## config.mk

```make
export PLATFORM = ihp-sg13g2
export DESIGN_NAME = sync_timing_decoder_flat
export DESIGN_NICKNAME = d
export VERILOG_FILES = /design/src/rtl/sync_timing_if.sv /design/src/rtl/sync_timing_decoder.sv /design/src/flat_wrapper.sv
export SDC_FILE = /design/constraint.sdc
export NUM_CORES = 1
export LEC_CHECK = 0
export BUFFER_PORTS_ARGS = -buffer_cell sg13g2_buf_1
export CORE_UTILIZATION = 50
export DETAILED_ROUTE_END_ITERATION = 12
export PLACE_DENSITY_LB_ADDON = 0.08
export SLEW_MARGIN = 20
export SYNTH_ARGS = -nofsm -noshare
export SYNTH_HDL_FRONTEND = slang
export SYNTH_SLANG_ARGS = --single-unit
```

## constraint.sdc

```tcl
create_clock -name Clk -period 1.9 [get_ports Clk]
set_input_delay 0.38 -clock Clk [delete_from_list [all_inputs] [get_ports Clk]]
set_output_delay 0.38 -clock Clk [all_outputs]
set_load 0.05 [all_outputs]
```

## src/rtl/sync_timing_if.sv

```systemverilog
// Sync-decoder bundle: the incoming sync line plus the recovered timing results.
// The generator/checker side uses master; the decoder uses slave.
interface sync_timing_if #(
  parameter int PULSE_WIDTH   = 8,
  parameter int REZ_MAX_WIDTH = 12
);
  logic                     Sync_in;
  logic [REZ_MAX_WIDTH-1:0] Measured_max;
  logic [PULSE_WIDTH-1:0]   Measured_pulse;
  logic                     Meas_valid;
  logic                     Locked;
  logic [REZ_MAX_WIDTH-1:0] PositionP;
  logic                     Timing_err;

  modport master (
    output Sync_in,
    input  Measured_max, Measured_pulse, Meas_valid, Locked, PositionP, Timing_err
  );

  modport slave (
    input  Sync_in,
    output Measured_max, Measured_pulse, Meas_valid, Locked, PositionP, Timing_err
  );
endinterface

```

## src/rtl/sync_timing_decoder.sv

```systemverilog
// Recovers period, pulse width, lock and a position counter from a single sync line.
// Optional SYNC_INPUT_CDC_EN adds two metastability flops ahead of the edge detector.
module sync_timing_decoder #(
  parameter int PULSE_WIDTH   = 8,
  parameter int REZ_MAX_WIDTH = 12,
  parameter int SYNC_ACTIVE   = 0,
  parameter int LOCK_COUNT    = 2
) (
  input  logic          Clk,
  input  logic          Rst,
  sync_timing_if.slave  tif
);
  localparam logic                     ACT      = 1'(SYNC_ACTIVE);
  localparam logic [REZ_MAX_WIDTH-1:0] PER_MAX  = '1;
  localparam logic [PULSE_WIDTH-1:0]   PW_MAX   = '1;
  localparam logic [3:0]               LOCK_TGT = 4'(LOCK_COUNT - 1);

  typedef enum logic [1:0] {SEARCH, MEASURE, LOCKED} state_t;

  state_t                   state, state_n;
  logic [3:0]               match_q, match_n, match_inc;
  logic                     sync_d, s0, s1;
  logic                     le, te, act;
  logic [REZ_MAX_WIDTH-1:0] per_q, pos_cur, per_p1;
  logic [PULSE_WIDTH-1:0]   pw_q, pw_nxt, pw_hold;
  logic [REZ_MAX_WIDTH-1:0] max_q;
  logic [PULSE_WIDTH-1:0]   pulse_q;
  logic                     cap, err_n, valid_q, err_q, ovf;

`ifdef SYNC_INPUT_CDC_EN
  logic [1:0] meta;
  always_ff @(posedge Clk or negedge Rst) begin
    if (!Rst) meta <= {2{~ACT}};
    else      meta <= {meta[0], tif.Sync_in};
  end
  assign sync_d = meta[1];
`else
  assign sync_d = tif.Sync_in;
`endif

  always_ff @(posedge Clk or negedge Rst) begin
    if (!Rst) begin
      s0 <= ~ACT;
      s1 <= ~ACT;
    end else begin
      s0 <= sync_d;
      s1 <= s0;
    end
  end

  assign act = (s0 == ACT);
  assign le  = act && (s1 != ACT);
  assign te  = !act && (s1 == ACT);

  // pos_cur is the position of the current cycle; per_q holds last cycle's value,
  // so on an LE cycle per_q is period-1.
  assign pos_cur = le ? '0 : ((per_q == PER_MAX) ? per_q : per_q + 1'b1);
  assign per_p1  = per_q + 1'b1;
  assign pw_nxt  = le ? PULSE_WIDTH'(1) :
                   (act && pw_q != PW_MAX) ? pw_q + 1'b1 : pw_q;
  assign ovf     = (per_q == PER_MAX) || (act && pw_q == PW_MAX);
  assign match_inc = (match_q == 4'hF) ? match_q : match_q + 4'd1;

  always_comb begin
    state_n = state;
    match_n = match_q;
    cap     = 1'b0;
    err_n   = 1'b0;
    case (state)
      SEARCH: if (le) state_n = MEASURE;
      MEASURE, LOCKED: begin
        // LE takes priority over a coincident saturation
        if (le) begin
          cap = 1'b1;
          if (per_p1 == max_q) begin
            match_n = match_inc;
            if (state == MEASURE && match_inc >= LOCK_TGT) state_n = LOCKED;
          end else begin
            match_n = 4'd0;
            if (state == LOCKED) begin
              err_n   = 1'b1;
              state_n = MEASURE;
            end
          end
        end else if (ovf) begin
          err_n   = 1'b1;
          match_n = 4'd0;
          state_n = SEARCH;
        end
      end
      default: state_n = SEARCH;
    endcase
  end

  always_ff @(posedge Clk or negedge Rst) begin
    if (!Rst) begin
      state   <= SEARCH;
      match_q <= '0;
      per_q   <= '0;
      pw_q    <= '0;
      pw_hold <= '0;
      max_q   <= '0;
      pulse_q <= '0;
      valid_q <= 1'b0;
      err_q   <= 1'b0;
    end else begin
      state   <= state_n;
      match_q <= match_n;
      per_q   <= pos_cur;
      pw_q    <= pw_nxt;
      valid_q <= cap;
      err_q   <= err_n;
      if (te) pw_hold <= pw_q;
      if (cap) begin
        max_q   <= per_p1;
        pulse_q <= pw_hold;
      end
    end
  end

  assign tif.Measured_max   = max_q;
  assign tif.Measured_pulse = pulse_q;
  assign tif.Meas_valid     = valid_q;
  assign tif.Timing_err     = err_q;
  assign tif.Locked         = (state == LOCKED);
  assign tif.PositionP      = (state == SEARCH) ? '0 : pos_cur;
endmodule

```

## src/flat_wrapper.sv

```systemverilog
// flat-port wrapper written by rule: the top's interface ports become plain ports
module sync_timing_decoder_flat 
#(
  parameter int PULSE_WIDTH   = 8,
  parameter int REZ_MAX_WIDTH = 12,
  parameter int SYNC_ACTIVE   = 0,
  parameter int LOCK_COUNT    = 2
)
  (Clk, Rst, tif_Sync_in, tif_Measured_max, tif_Measured_pulse, tif_Meas_valid, tif_Locked, tif_PositionP, tif_Timing_err);
  sync_timing_if #(.PULSE_WIDTH(PULSE_WIDTH), .REZ_MAX_WIDTH(REZ_MAX_WIDTH)) tif_i ();
  input  logic Clk;
  input  logic Rst;
  input wire logic [$bits(tif_i.Sync_in)-1:0] tif_Sync_in;
  output wire logic [$bits(tif_i.Measured_max)-1:0] tif_Measured_max;
  output wire logic [$bits(tif_i.Measured_pulse)-1:0] tif_Measured_pulse;
  output wire logic [$bits(tif_i.Meas_valid)-1:0] tif_Meas_valid;
  output wire logic [$bits(tif_i.Locked)-1:0] tif_Locked;
  output wire logic [$bits(tif_i.PositionP)-1:0] tif_PositionP;
  output wire logic [$bits(tif_i.Timing_err)-1:0] tif_Timing_err;
  assign tif_i.Sync_in = tif_Sync_in;
  assign tif_Measured_max = tif_i.Measured_max;
  assign tif_Measured_pulse = tif_i.Measured_pulse;
  assign tif_Meas_valid = tif_i.Meas_valid;
  assign tif_Locked = tif_i.Locked;
  assign tif_PositionP = tif_i.PositionP;
  assign tif_Timing_err = tif_i.Timing_err;
  sync_timing_decoder #(.PULSE_WIDTH(PULSE_WIDTH), .REZ_MAX_WIDTH(REZ_MAX_WIDTH), .SYNC_ACTIVE(SYNC_ACTIVE), .LOCK_COUNT(LOCK_COUNT)) u_core (.Clk(Clk), .Rst(Rst), .tif(tif_i));
endmodule
```

# Word-level counts from Yosys, hierarchy flattened
# Index checks and enable logic that the tools add are counted.
[op_classes]
n_bitwise = 2
reduce_logical = 12
n_lt_le_gt_ge = 1
n_eq_ne = 11
addsub = 3
mux = 23
[ops]
columns = ["operator", "count"]
rows = [
  ["two-way mux 12 bit", 3],
  ["two-way mux 4 bit", 4],
  ["two-way mux 8 bit", 2],
  ["adder 12 x 1 -> 12 bit, second input constant", 1],
  ["== test 12 bit", 1],
  ["== test 12 bit, second input constant", 1],
  ["two-way mux 2 bit", 6],
  ["adder 8 x 1 -> 8 bit, second input constant", 1],
  ["== test 8 bit, second input constant", 1],
  ["!= test 4 bit, second input constant", 2],
  ["!= test 8 bit, second input constant", 1],
  ["two-way mux 1 bit", 7],
  ["logical AND 1 bit", 5],
  ["adder 4 x 1 -> 4 bit, second input constant", 1],
  ["== test 4 bit, second input constant", 1],
  ["greater-or-equal comparator 4 x 1 -> 1 bit, second input constant", 1],
  ["case mux 2 bit (2 select lines)", 1],
  ["AND reduction 4 bit", 1],
  ["nonzero test 2 bit", 2],
  ["!= test 3 x 1 -> 1 bit, second input constant", 1],
  ["== test 2 x 1 -> 1 bit, second input constant", 1],
  ["== test 2 bit, second input constant", 1],
  ["logical NOT 2 bit", 1],
  ["!= test 2 x 1 -> 1 bit, second input constant", 1],
  ["other kinds (4)", 5],
]
[totals]
ff_bits = 58
wordCells = 63

# Longest topological paths before layout
# Gate-level depths: netlist of the first run.
[depth]
ltp_word = 8
mapped_depth = 7

# Worst setup path after synthesis of the first run
# Ideal clock, no wire load.
[synth_timing]
path_type = "flip-flop to output port"
from = "reg u_core.per_q[1]"
to = "out tif_PositionP[6]"
path_slack_ns = 0.138
t_arrival_ns = 1.382
path_stages_with_launch = 7
path_buffers = 1
required_time_ns = 1.520
cell_sequence = "dfrbpq_1 and4_2 and3_1 nand4_1 buf_2 a21oi_1 nor2b_1"
[synth_between]
elab_chain_len = 4
[synth_lines]
columns = ["item", "line_no", "rtl"]
rows = [
  ["start: declaration", "sync_timing_decoder.sv:24", "logic [REZ_MAX_WIDTH-1:0] per_q, pos_cur, per_p1;"],
  ["start signal: assignment", "sync_timing_decoder.sv:109", "per_q <= pos_cur;"],
  ["adder 12 x 1 -> 12 bit or == test 12 bit (tied branches)", "sync_timing_decoder.sv:57", "assign pos_cur = le ? '0 : ((per_q == PER_MAX) ? per_q : per_q + 1'b1);"],
  ["two-way mux 12 bit * (2 in series)", "sync_timing_decoder.sv:57", ""],
  ["net u_core.pos_cur[6]", "sync_timing_decoder.sv:24", ""],
  ["two-way mux 12 bit *", "sync_timing_decoder.sv:126", "assign tif.PositionP = (state == SEARCH) ? '0 : pos_cur;"],
  ["end: declaration", "flat_wrapper.sv:18", "output wire logic [$bits(tif_i.PositionP)-1:0] tif_PositionP;"],
]
# The timed path passes the listed nets; every way through them passes the cells marked *.

# Worst setup path after layout of the first run
[layout_timing]
from = "reg u_core.per_q[5]"
to = "out tif_PositionP[6]"
# The elaborated chain is that of the path after synthesis.

==> results of run 1 <==
[sequential cells by signal, indices dropped and copies added, names as in the netlist, 2 cells and up]
| signal | count |
|---|---|
| u_core.pw_q | 8 |
| u_core.per_q | 12 |
| u_core.tif.Measured_pulse | 8 |
| u_core.pw_hold | 8 |
| u_core.state | 2 |
| u_core.tif.Measured_max | 12 |
[worst max-delay path, stage by stage (launching register included)]
cell and delay [ns]:
dfrbpq_2 0.21, and4_2 0.20, and3_2 0.17, nand4_1 0.14
buf_4 0.15, a21oi_1 0.09, nor2b_2 0.14, buf_8 0.11
[layer usage]
| metal | share of wire, % | routed length (microns) |
|---|---|---|
| Metal3 | 47 | 4007 |
| Metal4 | 2.4 | 209 |
| Metal2 | 51 | 4399 |
| Metal5 | 0 | 0 |
[metrics by stage]
stage               area (sq um)  setup TNS (ns)  hold WS, ns
floorplan                   4975               0       0.2370
global placement            5501               0       0.2816
detailed placement          5501               0       0.2851
CTS                         5697               0       0.2368
global route                5893         -0.1349       0.2238
finish                      5893               0       0.2453
[cell type report]
class | instances | area [sq um] | share of cell area [%]
clock buffer | 9 | 130.6 | 2.217
clock inverter | 2 | 10.89 | 0.1847
inverter | 15 | 85.28 | 1.447
multi-input combinational | 200 | 2221 | 37.68
sequential | 54 | 2656 | 45.07
timing repair buffer | 78 | 789.3 | 13.39
[worst max path at each step]
stage	start	endpoint	slack (ns)	depth (start not counted)
final	u_core.per_q[5]	tif_PositionP[6]	0.08	7
after floorplan	u_core.per_q[1]	tif_PositionP[6]	0.14	6
after global placement	u_core.per_q[0]	tif_PositionP[7]	0.15	8
after CTS	u_core.per_q[5]	tif_PositionP[4]	0.0003	7
after detailed placement	u_core.per_q[5]	tif_PositionP[4]	0.13	7
after global routing	u_core.per_q[5]	tif_PositionP[6]	-0.03	7
[cell families (layout without fill, tap and decap cells)]
group	count (synthesis)	count (layout)	synth area share, %
xor+xnor	17	17	4.960
buf+inv	26	104	3.939
mux	20	20	7.294
simple gates	112	112	20.61
compound gates	51	51	10.03
flops	54	54	53.17
[repair_timing]
item,CTS,global route
setup buffers,2,13
endpoints found under the setup margin,10,12
gates resized for setup,14,24
pin swaps,2,6
[cells in the mapped netlist]
cell,count
and4_1,1
buf_2,1
xor2_1,7
buf_1,8
or3_1,1
inv_1,15
o21ai_1,11
a21o_1,7
nand3_1,7
nand2b_1,15
dfrbpq_1,54
a21oi_1,29
nor4_1,3
mux2_1,20
and2_1,3
nand4_1,13
nand2_1,19
a22oi_1,3
xnor2_1,10
nor2b_1,14
and3_1,2
or4_1,1
buf_8,2
nand3b_1,1
a221oi_1,1
nor2_1,21
nor4_2,1
or2_1,2
and4_2,2
nor3_1,6
[power by group through the flow]
stage | combinational, mW | sequential [mW] | clock, mW
global route | 0.771 | 1.84 | 0.478
finish | 0.715 | 1.83 | 0.414
floorplan | 0.307 | 2.00 | 0
CTS | 0.679 | 1.83 | 0.433
detailed placement | 0.667 | 1.85 | 0
global placement | 0.660 | 1.85 | 0
==> results.yml, run 1 <==
floorplanning:
  fp.coreArea_sq_mm: 0.009765
  start_util_pct: 50.95
  num_io_pins: 38
  nWellTaps: 0
  die-area_sq_mm: 0.01816
  rows: 26
  die_w_microns: 134.8
  die_h_microns: 134.8
sta:
  fin_skew_ns: 0.007578
  period_share_pct: 95.67
  rsz0062_at_grt: "yes"
  finalSetupViolCount: 0
  slew_headroom_pct: 83.28
  drv_slew: 0
  tightestPinTransition_ns: 0.4191
  finalHoldViolCount: 0
  fin_crit_ns: 1.818
  drv_fanout: 0
  fin_ws_ns: 0.08221
  timing.fmax_ghz: 0.5501
logic_synthesis:
  netlist_instances: 280
  avgSynthCellArea_sq_um: 17.77
  syn_area_sq_mm: 0.004975
  yosysWarnings: 1
  yosysTopAreaCell: "dfrbpq_1"
  syn_nets: 283
  synth-seq-cells: 54
  synth.distinct_cells: 30
  synth_top_area_share_pct: 53.17
  synthTopCellsByArea: "dfrbpq_1 (53%), mux2_1 (7.3%), a21oi_1 (5.3%)"
  ys_seq_area_share_pct: 53.17
layout:
  antennaDiodeCount: 0
  final_cells: 358
  layout.cells.most_common_list: "buf_1 (57), dfrbpq_1 (48), nor2_1 (21), a21oi_1 (21), mux2_1 (20)"
  synthToLayoutAreaGrowth_pct: 18.45
  drive_above_1_share_pct: 17.04
  fillers: 537
  layout_commonest_cell: "buf_1"
  utilization_pct: 60.35
  nets: 361
clock_network:
  cts_made_buffers: 9
  clock_latency_ns: 0.24
  h-tree-depth: 3
  cts_tree: "built"
  cts_root_buf: "buf_4"
  cts_hold_buf: 0
  clockBufferDepth: 2
  cts_sinks: 54
  clk_pin_slew_ns: 0.05
setup_path:
  arrival_ns: 1.44
  worstReg2RegEnd: "u_core.state[1]"
  r2r-start: "u_core.per_q[1]"
  crit_fanout: 7
  critical_path_class: "reg -> out"
  cp.required_ns: 1.52
  rr_worst_depth: 9
  setup.worst_path.start_class: "flip-flop"
  end_kind: "output pin"
  reg2reg_slack_ns: 0.41
global_routing:
  metal3_usage_pct: 11.60
  grt_first_pass_wirelength_microns: 13540
  grt_util_metal4_pct: 0
  first_global_vias: 2193
  antenna_found_initial: 0
  busiest_layer: "Metal2"
  overflow: 0
  grtUsageTotal_pct: 6.739
  use_metal2_pct: 15.79
  grt_max_degree: 9
hold_path:
  worstHoldStart: "tif_Sync_in"
  whs_endpoint: "u_core.s0"
  holdPathStages: 2
  hp-class: "in -> reg"
route:
  routed_via_density: 6.075
  vias: 2175
  drtPass1Iterations: 4
  wire_per_inst_microns: 24.07
  ant_nets: 0
  drc: 0
  drt_iter0_drc: 90
  wl_microns: 8616
power_and_ir_drop:
  p_int_mw: 2.194
  p_leak_nw: 271.8
  total_power_mw: 2.958
  p_sw_share_pct: 25.80
  combPwrFrac_pct: 24.2
  p_per_area_mw_per_mm2: 501.9
  ir_worst_vdd_mv: 4.233
  p_sw_mw: 0.7630
  clkPwrFrac_pct: 14.0
  power_frac_seq_pct: 61.8
placement:
  dp_cells: 332
  numPortBuffers: 37
  gp_congestion: 0.4710
  dpl.hpwl_microns: 6451
  dp_slack_ns: 0.1344
flow_run:
  cap_violations: 0
run_status:
  outcome: "finished clean"
No activity file was read; power rests on OpenSTA's default activity.
==> run 2, diff against run 1 <==
- CORE_UTILIZATION: 50 -> 57
==> run 2 against run 1 <==
- clock power fell by 2%
- clock skew fell by 0.0013 ns
- die area shrank 9.2%
- fmax down 2.1%
- global-route usage increased by 0.72 points
- sequential share of layout area grew 0.59 points
- largest cell class unchanged
- combinational power is 2% lower
- non-clock buffer count down 3
- register-to-register slack improved by 0.02 ns
- final area down 1.4%
- sequential power is essentially flat
- largest power group unchanged
==> results.yml, run 2 (same netlist as run 1, synthesis figures left out) <==
route:
  wire_per_inst_microns: 24.23
  drtPass1Iterations: 4
  drc: 0
  drt_iter0_drc: 111
  routed_via_density: 6.068
  ant_nets: 0
  wl_microns: 8601
  vias: 2154
setup_path:
  setup.worst_path.start_class: "flip-flop"
  reg2reg_slack_ns: 0.43
  critical_path_class: "reg -> out"
  end_kind: "output pin"
  crit_fanout: 6
  arrival_ns: 1.48
  rr_worst_depth: 9
  worstReg2RegEnd: "u_core.state[1]"
  cp.required_ns: 1.52
  r2r-start: "u_core.per_q[0]"
layout:
  synthToLayoutAreaGrowth_pct: 16.78
  layout.cells.most_common_list: "buf_1 (56), dfrbpq_1 (50), a21oi_1 (24), nor2_1 (21), mux2_1 (20)"
  drive_above_1_share_pct: 14.65
  nets: 358
  layout_commonest_cell: "buf_1"
  fillers: 407
  antennaDiodeCount: 0
  fin_area_sq_mm: 0.005810
global_routing:
  grt_max_degree: 9
  grt_first_pass_wirelength_microns: 13780
  grtUsageTotal_pct: 7.461
  antenna_found_initial: 0
  overflow: 0
  first_global_vias: 2231
hold_path:
  holdPathStages: 2
  whs_endpoint: "u_core.s0"
  worstHoldStart: "tif_Sync_in"
  hp-class: "in -> reg"
sta:
  finalSetupViolCount: 0
  fin_skew_ns: 0.006304
  slew_headroom_pct: 85.10
  period_share_pct: 97.68
  tightestPinTransition_ns: 0.3736
  finalHoldViolCount: 0
  setup_tns_ns: 0
  finalHoldWorstSlack_ns: 0.2477
  rsz0062_at_grt: "yes"
  fin_ws_ns: 0.04415
  timing.fmax_ghz: 0.5388
  fin_crit_ns: 1.856
  drv_slew: 0
  drv_fanout: 0
placement:
  numPortBuffers: 37
  dpl-instance-area_sq_mm: 0.005403
  gp_congestion: 0.4755
  dpl.hpwl_microns: 6562
  dp_slack_ns: 0.09554
clock_network:
  clk_pin_slew_ns: 0.05
  cts_tree: "built"
  clockBufferDepth: 2
  cts_sinks: 54
  clock_latency_ns: 0.23
  cts_made_buffers: 9
  h-tree-depth: 3
  cts_root_buf: "buf_4"
  cts_hold_buf: 0
floorplanning:
  num_io_pins: 38
  rows: 24
  start_util_pct: 58.89
  die_h_microns: 128.4
  die_w_microns: 128.4
  fp.coreArea_sq_mm: 0.008448
  die-area_sq_mm: 0.01649
  nWellTaps: 0
flow_run:
  cap_violations: 0
power_and_ir_drop:
  ir_worst_vdd_mv: 3.006
  p_per_area_mw_per_mm2: 504.8
  p_leak_nw: 199.2
  total_power_mw: 2.933
run_status:
  outcome: "finished clean"
run 2: changes by cell type in the layout (fill, tap and decap cells not counted), sizes merged:
cell / change
buf: -3
run 2: metrics by stage:
stage,std cells,utilization [%]
final,355,68.77
after floorplan,280,-
after global placement,334,63.96
after global routing,355,68.77
after CTS,346,66.52
after detailed placement,334,63.96
run 2: how the worst max path moves through the flow:
stage | startpoint | endpoint | slack (ns)
2_1_floorplan | u_core.per_q[1] | tif_PositionP[6] | 0.14
3_3_place_gp | u_core.per_q[7] | tif_PositionP[3] | 0.18
3_5_place_dp | u_core.per_q[5] | tif_PositionP[2] | 0.1
4_1_cts | u_core.per_q[2] | tif_PositionP[8] | 0.006
5_1_grt | u_core.per_q[5] | tif_PositionP[6] | -0.03
6_report | u_core.per_q[5] | tif_PositionP[5] | 0.04
run 2: power breakdown:
group          internal (mW)  switching (mW)
Sequential              1.74          0.0912
Combinational          0.266           0.432
Clock                  0.178           0.229
run 2: metal layers:
layer	GRT usage (%)	up-vias	wire length (microns)	share of wire (%)
Metal5	0	-	0	0
Metal4	0.1154	0	152	1.8
Metal3	12.50	25	3912	45
Metal2	17.84	969	4535	53
Metal1	-	1160	-	-
run 2: final cells by class:
class | instances | area (sq um) | area share (%)
Clock inverter | 2 | 10.89 | 0.1874
Timing Repair Buffer | 75 | 734.8 | 12.65
Multi-Input combinational cell | 200 | 2197 | 37.82
Inverter | 15 | 83.46 | 1.437
Clock buffer | 9 | 130.6 | 2.249
Sequential cell | 54 | 2653 | 45.66
run 2: worst max-delay path: stages (launching register included):
cell      delay [ns]
dfrbpq_2        0.22
and4_2          0.21
and3_2          0.17
nand4_1         0.13
buf_2           0.15
a21oi_1         0.10
nor2b_2         0.14
buf_8           0.11
run 2: what timing repair did:
| action | CTS | global route |
|---|---|---|
| resized for setup | 22 | 25 |
| setup buffers | 1 | 9 |
| pin swaps | 1 | 3 |
| setup endpoints to repair | 11 | 11 |
==> run 3, diff against run 2 <==
- ABC_AREA: default -> 1
- CORE_UTILIZATION: 57 -> 56
- CTS_CLUSTER_SIZE: default -> 5
==> run 3 against run 2 <==
- the run now ends with setup timing unresolved
- wire length down 4.2%
- die area down 2.1%
- fmax down 6.7%
- clock power about the same
- count of clock-buffer cells in the layout unchanged
- final cell count up 14%
- flip-flop and latch count unchanged
- synthesized cell count up 5.4%
- critical path depth up 3
- sequential power up 8%
- utilization up 5.2 points
- largest power group unchanged
==> results.yml, run 3 <==
run_status:
  outcome: "finished with violations"
  violations: "setup timing"
hold_path:
  worstHoldStart: "u_core.s0"
  whs_endpoint: "u_core.s1"
  holdPathStages: 0
  hp-class: "reg -> reg"
layout:
  layout_commonest_cell: "buf_1"
  multi_input_area_sq_mm: 0.001929
  antennaDiodeCount: 0
  final_cells: 403
  layout.cells.most_common_list: "buf_1 (85), nand2_1 (56), dfrbpq_1 (50), inv_1 (32), o21ai_1 (19)"
  regArea_sq_mm: 0.002653
  fillers: 348
  fin_area_sq_mm: 0.005899
  utilization_pct: 74.00
  nets: 406
  synthToLayoutAreaGrowth_pct: 24.23
  drive_above_1_share_pct: 16.38
route:
  wire_per_inst_microns: 20.45
  routed_via_density: 5.605
  vias: 2259
  drt_iter0_drc: 84
  drtPass1Iterations: 4
  wl_microns: 8242
  drc: 0
  ant_nets: 0
floorplanning:
  die_w_microns: 127.1
  num_io_pins: 38
  die-area_sq_mm: 0.01615
  fp.coreArea_sq_mm: 0.007971
  rows: 23
  start_util_pct: 59.57
  die_h_microns: 127.1
  nWellTaps: 0
logic_synthesis:
  avgSynthCellArea_sq_um: 16.10
  syn_area_sq_mm: 0.004748
  ys_seq_area_share_pct: 55.71
  synth_top_area_share_pct: 55.71
  synth.most_common_cell: "nand2_1"
  netlist_instances: 295
  synth.distinct_cells: 23
  yosysWarnings: 1
  ys.flop_type: "dfrbpq_1"
  synth-compound-area-share_pct: 9.208
  ys_top_cells_by_count: "nand2_1 (65), dfrbpq_1 (54), inv_1 (33)"
  synth_comb_area_leader: "simple AND/OR/NAND/NOR gates"
  synthTopCellsByArea: "dfrbpq_1 (56%), nand2_1 (9.9%), a21oi_1 (3.8%)"
  synth-seq-cells: 54
  synth_simple_gate_area_share_pct: 23.62
  syn_nets: 298
  yosysTopAreaCell: "dfrbpq_1"
  synthMuxAreaShare_pct: 3.057
  synth_xor_area_share_pct: 2.751
global_routing:
  antenna_found_initial: 0
  overflow: 0
  grt_first_pass_wirelength_microns: 13160
  grtUsageTotal_pct: 7.350
  first_global_vias: 2238
  grt_max_degree: 9
power_and_ir_drop:
  p_sw_share_pct: 30.04
  combPwrFrac_pct: 32.0
  p_sw_mw: 1.050
  clkPwrFrac_pct: 11.7
  p_per_area_mw_per_mm2: 592.3
  p_leak_nw: 169.2
  power_frac_seq_pct: 56.2
  ir_worst_vdd_mv: 6.148
  p_int_mw: 2.444
sta:
  tightestPinTransition_ns: 0.2265
  rsz0062_at_grt: "yes"
  finalHoldViolCount: 0
  slew_headroom_pct: 90.97
  fin_skew_ns: 0.008658
  period_share_pct: 104.7
  drv_fanout: 0
  fin_crit_ns: 1.989
  drv_slew: 0
  finalSetupViolCount: 9
  timing.fmax_ghz: 0.5029
  fin_ws_ns: -0.08852
setup_path:
  cp.required_ns: 1.52
  end_kind: "output pin"
  critical-path-top-delay-family: "simple AND/OR/NAND/NOR gates"
  r2r-start: "u_core.per_q[0]"
  reg2reg_slack_ns: 0.02
  cp_slowest_cell: "dfrbpq_2"
  critical_path_class: "reg -> out"
  setup.worst_path.start_class: "flip-flop"
  path_cells: "nand2_2 -> nor3_2 -> nand4_1 -> nor3_2 -> nand4_1 -> buf_2 -> buf_1 -> a21oi_2 -> and2_2 -> buf_8"
  worstReg2RegEnd: "u_core.per_q[2]"
  cp_num_buf_inv: 3
  rr_worst_depth: 18
  arrival_ns: 1.61
  critPathMaxStageDelay_ns: 0.20
  crit_fanout: 5
placement:
  numPortBuffers: 37
  dpl.hpwl_microns: 6035
  dpl-instance-area_sq_mm: 0.005300
  gp_congestion: 0.4698
  dp_slack_ns: 0.08585
  dp_cells: 348
clock_network:
  cts_root_buf: "buf_4"
  cts_hold_buf: 0
  cts_sinks: 54
  cts_tree: "built"
  h-tree-depth: 3
  clockBufferDepth: 2
  clk_pin_slew_ns: 0.05
  clock_latency_ns: 0.23
  cts_made_buffers: 9
flow_run:
  cap_violations: 0
run 3: per-stage QoR:
| step | setup TNS, ns | total power, mW | hold WS [ns] |
|---|---|---|---|
| 2_1_floorplan | 0 | 2.709 | 0.2122 |
| 3_3_place_gp | 0 | 2.975 | 0.2277 |
| 3_5_place_dp | 0 | 3.005 | 0.2274 |
| 4_1_cts | -0.5085 | 3.480 | 0.2406 |
| 5_1_grt | -2.033 | 3.688 | 0.2225 |
| 6_report | -0.3247 | 3.494 | 0.2360 |
run 3: per-layer routing:
layer   track usage, %  vias to the layer above  wire length (microns)
Metal2           18.58                      990                   4242
Metal5               0                        -                      0
Metal1               -                     1219                      -
Metal3           11.63                       50                   3639
Metal4               0                        0                    360
run 3: cell families after synthesis:
logic type | after synthesis
buffers and inverters | 43
XOR/XNOR | 9
AND/OR/NAND/NOR | 136
AO/OA/AOI/OAI | 45
multiplexers | 8
flip-flops | 54
run 3: power groups by stage:
stage	Sequential, mW	Clock, mW	Combinational (mW)
2_1_floorplan	2.22	0	0.489
3_3_place_gp	1.98	0	0.993
3_5_place_dp	1.99	0	1.01
4_1_cts	1.97	0.425	1.09
5_1_grt	1.99	0.475	1.22
6_report	1.97	0.409	1.12
run 3: cell type report:
type / instances / area share [%]
flip-flops and latches: 54 / 44.97
multi-input cells: 198 / 32.70
repair buffers: 107 / 16.79
inverters: 33 / 3.138
clock buffers: 9 / 2.215
clock inverters: 2 / 0.1846
run 3: worst max-delay path by stage:
stage / start / end / slack [ns] / depth (start not counted)
4_1_cts: u_core.per_q[0] / tif_PositionP[1] / -0.06 / 9
3_3_place_gp: u_core.per_q[0] / tif_PositionP[0] / 0.16 / 9
6_report: u_core.per_q[0] / tif_PositionP[1] / -0.09 / 10
3_5_place_dp: u_core.per_q[0] / tif_PositionP[1] / 0.09 / 9
5_1_grt: u_core.per_q[0] / tif_PositionP[3] / -0.20 / 10
2_1_floorplan: u_core.per_q[0] / tif_PositionP[11] / 0.04 / 9
run 3: repair_timing:
action / CTS / global route
setup buffers: 26 / 24
resized for setup: 14 / 28
pin swaps: 6 / 22
setup endpoints to repair: 12 / 16
